## config.mk

```make
export PLATFORM = asap7
export DESIGN_NAME = mdu_ctrl
export DESIGN_NICKNAME = d
export VERILOG_FILES = /design/src/rtl/mdu_pkg.sv /design/src/rtl/mdu_arith.sv /design/src/rtl/mdu_ctrl.sv
export SDC_FILE = /design/constraint.sdc
export NUM_CORES = 2
export LEC_CHECK = 0
export ABC_AREA = 1
export BUFFER_PORTS_ARGS = -buffer_cell BUFx2_ASAP7_75t_R
export CAP_MARGIN = 10
export CORE_MARGIN = 1
export CORE_UTILIZATION = 55
export CORNER = TC
export CTS_CLUSTER_DIAMETER = 5
export DETAILED_ROUTE_END_ITERATION = 10
export PLACE_DENSITY = 0.82
export SLEW_MARGIN = 30
export SYNTH_ARGS = -nofsm -noshare
export SYNTH_HDL_FRONTEND = slang
export SYNTH_SLANG_ARGS = --single-unit
```

## constraint.sdc

```tcl
# times in ps, capacitances in fF
create_clock -name clk -period 9230 [get_ports clk]
set_input_delay 923 -clock clk [delete_from_list [all_inputs] [get_ports clk]]
set_output_delay 923 -clock clk [all_outputs]
set_load 2 [all_outputs]
```

## src/rtl/mdu_pkg.sv

```systemverilog
// Shared encodings and default latencies for the multiply/divide unit.
//   md_op_e    : operation encoding carried on op[1:0] (op[1] selects divide)
//   md_state_e : scheduler FSM state encoding
package mdu_pkg;

  typedef enum logic [1:0] {
    MD_MULT  = 2'b00,
    MD_MULTU = 2'b01,
    MD_DIV   = 2'b10,
    MD_DIVU  = 2'b11
  } md_op_e;

  typedef enum logic [1:0] {
    ST_IDLE = 2'b00,
    ST_MUL  = 2'b01,
    ST_DIV  = 2'b10
  } md_state_e;

  localparam int unsigned MULT_CYCLES_DEF = 5;
  localparam int unsigned DIV_CYCLES_DEF  = 10;
  localparam int unsigned CNT_W           = 4;

endpackage

```

## src/rtl/mdu_arith.sv

```systemverilog
// Combinational multiply/divide datapath for the latched operation.
//   op      : latched operation (signed/unsigned mult/div)
//   a, b    : latched rs/rt operands
//   prod    : 64-bit product {hi,lo}
//   quot    : quotient (truncated toward zero)
//   rem     : remainder (sign of dividend)
//   divzero : divisor is zero
module mdu_arith
  import mdu_pkg::*;
(
  input  md_op_e      op,
  input  logic [31:0] a,
  input  logic [31:0] b,
  output logic [63:0] prod,
  output logic [31:0] quot,
  output logic [31:0] rem,
  output logic        divzero
);

  logic        is_signed;
  logic        a_neg;
  logic        b_neg;
  logic [31:0] a_mag;
  logic [31:0] b_mag;
  logic [31:0] b_safe;
  logic [63:0] prod_mag;
  logic [31:0] quot_mag;
  logic [31:0] rem_mag;

  // Work on magnitudes so the signed cases (including MIN / -1) are well defined.
  always_comb begin
    is_signed = (op == MD_MULT) || (op == MD_DIV);
    a_neg     = is_signed & a[31];
    b_neg     = is_signed & b[31];
    a_mag     = a_neg ? (~a + 32'd1) : a;
    b_mag     = b_neg ? (~b + 32'd1) : b;
    divzero   = (b == 32'd0);
    b_safe    = divzero ? 32'd1 : b_mag;
    prod_mag  = {32'd0, a_mag} * {32'd0, b_mag};
    quot_mag  = a_mag / b_safe;
    rem_mag   = a_mag % b_safe;
    prod      = (a_neg ^ b_neg) ? (~prod_mag + 64'd1) : prod_mag;
    quot      = (a_neg ^ b_neg) ? (~quot_mag + 32'd1) : quot_mag;
    rem       = a_neg ? (~rem_mag + 32'd1) : rem_mag;
  end

endmodule

```

## src/rtl/mdu_ctrl.sv

```systemverilog
// Multi-cycle multiply/divide scheduler owning HI/LO.
//   clk, rst       : clock, synchronous active-low reset
//   start, op      : E-stage MULT/MULTU/DIV/DIVU request and encoding
//   mthi, mtlo     : E-stage moves of rs_val into HI/LO
//   rs_val, rt_val : forwarded E-stage operands
//   intreq         : interrupt flush; drops a same-cycle E-stage command
//   md_use_d       : D-stage instruction touches the MDU or HI/LO
//   busy           : operation in flight
//   stall_md       : stall request into the hazard path (combinational)
//   hi, lo         : HI/LO registers
module mdu_ctrl
  import mdu_pkg::*;
#(
  parameter int unsigned MULT_CYCLES = MULT_CYCLES_DEF,
  parameter int unsigned DIV_CYCLES  = DIV_CYCLES_DEF
) (
  input  logic        clk,
  input  logic        rst,
  input  logic        start,
  input  logic [1:0]  op,
  input  logic        mthi,
  input  logic        mtlo,
  input  logic [31:0] rs_val,
  input  logic [31:0] rt_val,
  input  logic        intreq,
  input  logic        md_use_d,
  output logic        busy,
  output logic        stall_md,
  output logic [31:0] hi,
  output logic [31:0] lo
);

  md_state_e        state_q, state_d;
  logic [CNT_W-1:0] cnt_q, cnt_d;
  md_op_e           op_q, op_d;
  logic [31:0]      a_q, a_d;
  logic [31:0]      b_q, b_d;
  logic [31:0]      hi_q, hi_d;
  logic [31:0]      lo_q, lo_d;

  logic [63:0] prod;
  logic [31:0] quot;
  logic [31:0] rem;
  logic        divzero;

  mdu_arith u_arith (
    .op      (op_q),
    .a       (a_q),
    .b       (b_q),
    .prod    (prod),
    .quot    (quot),
    .rem     (rem),
    .divzero (divzero)
  );

  always_comb begin
    state_d = state_q;
    cnt_d   = cnt_q;
    op_d    = op_q;
    a_d     = a_q;
    b_d     = b_q;
    hi_d    = hi_q;
    lo_d    = lo_q;
    unique case (state_q)
      ST_IDLE: begin
        if (!intreq) begin
          if (start) begin
            op_d    = md_op_e'(op);
            a_d     = rs_val;
            b_d     = rt_val;
            cnt_d   = op[1] ? CNT_W'(DIV_CYCLES) : CNT_W'(MULT_CYCLES);
            state_d = op[1] ? ST_DIV : ST_MUL;
          end else if (mthi) begin
            hi_d = rs_val;
          end else if (mtlo) begin
            lo_d = rs_val;
          end
        end
      end
      ST_MUL: begin
        if (cnt_q == CNT_W'(1)) begin
          {hi_d, lo_d} = prod;
          cnt_d        = '0;
          state_d      = ST_IDLE;
        end else begin
          cnt_d = cnt_q - CNT_W'(1);
        end
      end
      ST_DIV: begin
        if (cnt_q == CNT_W'(1)) begin
          // Divide by zero still burns the full latency but leaves HI/LO alone.
          if (!divzero) begin
            hi_d = rem;
            lo_d = quot;
          end
          cnt_d   = '0;
          state_d = ST_IDLE;
        end else begin
          cnt_d = cnt_q - CNT_W'(1);
        end
      end
      default: state_d = ST_IDLE;
    endcase
  end

  always_ff @(posedge clk) begin
    if (!rst) begin
      state_q <= ST_IDLE;
      cnt_q   <= '0;
      op_q    <= MD_MULT;
      a_q     <= '0;
      b_q     <= '0;
      hi_q    <= '0;
      lo_q    <= '0;
    end else begin
      state_q <= state_d;
      cnt_q   <= cnt_d;
      op_q    <= op_d;
      a_q     <= a_d;
      b_q     <= b_d;
      hi_q    <= hi_d;
      lo_q    <= lo_d;
    end
  end

  assign busy     = (state_q != ST_IDLE);
  // Stall already in the start cycle so a following MFHI/MFLO waits for the commit.
  assign stall_md = md_use_d && (busy || (start && !intreq));
  assign hi       = hi_q;
  assign lo       = lo_q;

endmodule

```

==> metrics.txt <==
placed cell count ~17000; Worst path max stage delay 77 ps; area fraction of the dominant cell type after synthesis 11.9%; DRT Wirelength about 50 mm; Min Clock Period, post-route roughly 9000 ps; Avg Vias per Cell slightly above 8; type of the worst min-delay path reg2reg; Clock Root Buffer BUFx16f; core box area roughly 3000 µm²; Bufs and invs on worst path 68; Final WS setup roughly 240 ps; DR iter-0 viols around 2900; count of cell types in the netlist 50; CTS tree built; critical-path maximum fanout 33; MaxCap Viol Count 0; DP HPWL ~40 mm; final net count 17100; n_diodes 0; cts bufs inserted 25; most frequent cells in the layout INVx1, NAND2x1, NOR2x1; pre-CTS setup slack -419 ps; endpoints failing hold 0; # hold bufs at CTS 0; xor and xnor area share after synthesis 10.3%; CP startpoint b_q[3]$_SDFFE_PN0P_; reg2reg start b_q[3]$_SDFFE_PN0P_; hold wc startpoint hi[6]$_SDFFE_PN0P_; cell mode on critical path NAND2x1; Arr. time, crit path a little over 9000 ps; mean post-synth cell area around 0.1 µm²; multi-input logic area around 1400 µm²; Total GRT Usage 18.1%; first-pass iteration count of the detailed router 6; layout cell share with drive strength beyond 1 a little under a fifth; simple-gate share of the synthesized area between 30% and 40%; Final ANT Viol Nets 0; post-synthesis adder-cell area fraction approximately 11%; setup_tns 0 ps; hold_ws 61.8 ps; CTS Sinks ~140; non-filler cells, final around 17000; FP Rows roughly 200; Initial Util between 50% and 60%; Cell Area, Synth 1640 µm²; worst-skew pair later-pin latency 88 ps; Synth Register Bits approximately 140; commonest non-fill, non-tap cell in the layout INVx1; H-tree level count 4; CP required about 9300 ps; # port buffers roughly 140; WL/cell 2.96 µm; max-slew violations 0; Worst-path clk slew between 10 and 15 ps; worst clock skew about 11 ps; Worst-Margin Slew roughly 250 ps; Gate Count Post-Synth 16100; via count 137000; DRC 0; Die H about 57 µm; placer congestion estimate 0.701; crit start category flop; Primary FF master, synth DFFHQNx1; dominant cell type by area after synthesis NAND2x1; syn nets ~17000; die footprint ~3200 µm²; FF+latch area approximately 40 µm²; first-pass GRT wire length 71.4 mm; WS Path Type reg2reg; asr flop ratio synth 0%; Remaining Overflow, GRT 0; CP max stage cell DFFHQNx1; CP delay by family, top simple AND/OR/NAND/NOR gates; compound-gate portion of the synthesized area about a quarter; status completed; largest net degree at the start of global routing 57; top post-synthesis cells by area NAND2x1, NOR2x1, FAx1; R2R Setup Slk approximately 240 ps; fmax around 0.11 GHz; io pins 139; Chip Width between 50 and 60 µm; vias in the first global route 122000; Fill cells around 15000; sequential cell area fraction in the yosys report 2.40%; Final Cycle Share 97.4%; CTS max path bufs 3; Area Overhead vs Synth 1.49%; CP endpoint kind flop; warning count from the yosys run 1; Slew HR approximately 22%; # setup viols final 0; main combinational cell family by area after synthesis simple AND/OR/NAND/NOR gates
-- cells in the mapped netlist, types with 255 or more instances --
library cell,number
INVx1,3240
AO21x1,512
FAx1,868
NOR3x1,266
OAI21x1,1374
OA21x2,255
NOR2x1,2217
NAND3x1,466
XOR2x2,946
NAND2x1,2229
AOI21x1,1374
AND2x2,676
BUFx2,380
-- layer usage --
layer | vias up | GRT usage [%] | wire (µm)
M7 | - | 0.144 | 39
M6 | 16 | 0.674 | 473
M5 | 346 | 5.40 | 2600
M4 | 2129 | 11.0 | 11200
M3 | 13900 | 35.3 | 22800
M2 | 72600 | 36.6 | 12400
M1 | 48100 | - | -
-- stage by stage --
step / util (%) / cell area, µm²
floorplan: - / 1640
global placement: 55.3 / 1630
detailed placement: 55.3 / 1640
CTS: 55.8 / 1650
global route: 56.2 / 1660
finish: 56.2 / 1660
-- flip-flops by register name, indices dropped and copies added (netlist names) --
register and count:
hi 32, state_q 2, b_q 32, op_q 1
cnt_q 4, a_q 32, lo 32
-- final timing paths --
path,end,cells after the start
setup / recovery,hi[26]$_SDFFE_PN0P_,317
hold / removal,hi[6]$_SDFFE_PN0P_,1
setup reg to reg,hi[26]$_SDFFE_PN0P_,317
hold reg to reg,hi[6]$_SDFFE_PN0P_,1
-- kinds of logic (layout without fill, tap and decap cells) --
| family | after synthesis | count (layout) |
|---|---|---|
| AND/OR/NAND/NOR | 6310 | 6318 |
| XOR/XNOR | 1053 | 1053 |
| buffers and inverters | 3903 | 3900 |
| adder cells (fa/ha/maj) | 947 | 947 |
| AO/OA/AOI/OAI | 3768 | 3769 |
| flip-flops | 135 | 135 |
-- cell type report --
cell class | instances | area share [%]
clock buffer | 32 | 0.596
sequential | 135 | 2.37
inverter | 3269 | 8.69
clock inverter | 1 | 0.00439
multi-input combinational | 12100 | 83.9
tap | 605 | 1.06
timing repair buffer | 598 | 3.39
-- repair_timing --
| item | 4_1_cts | 5_1_grt |
|---|---|---|
| setup buffers | 17 | 99 |
| endpoints found under the setup margin | 64 | 64 |
| gates resized for setup | 12 | 30 |
| pin swaps | 10 | 20 |
| gates cloned | 6 | 3 |
Power is left out: the tool's default activity adds up to more than one toggle a clock period on the data nets, which glitch-free logic cannot reach.
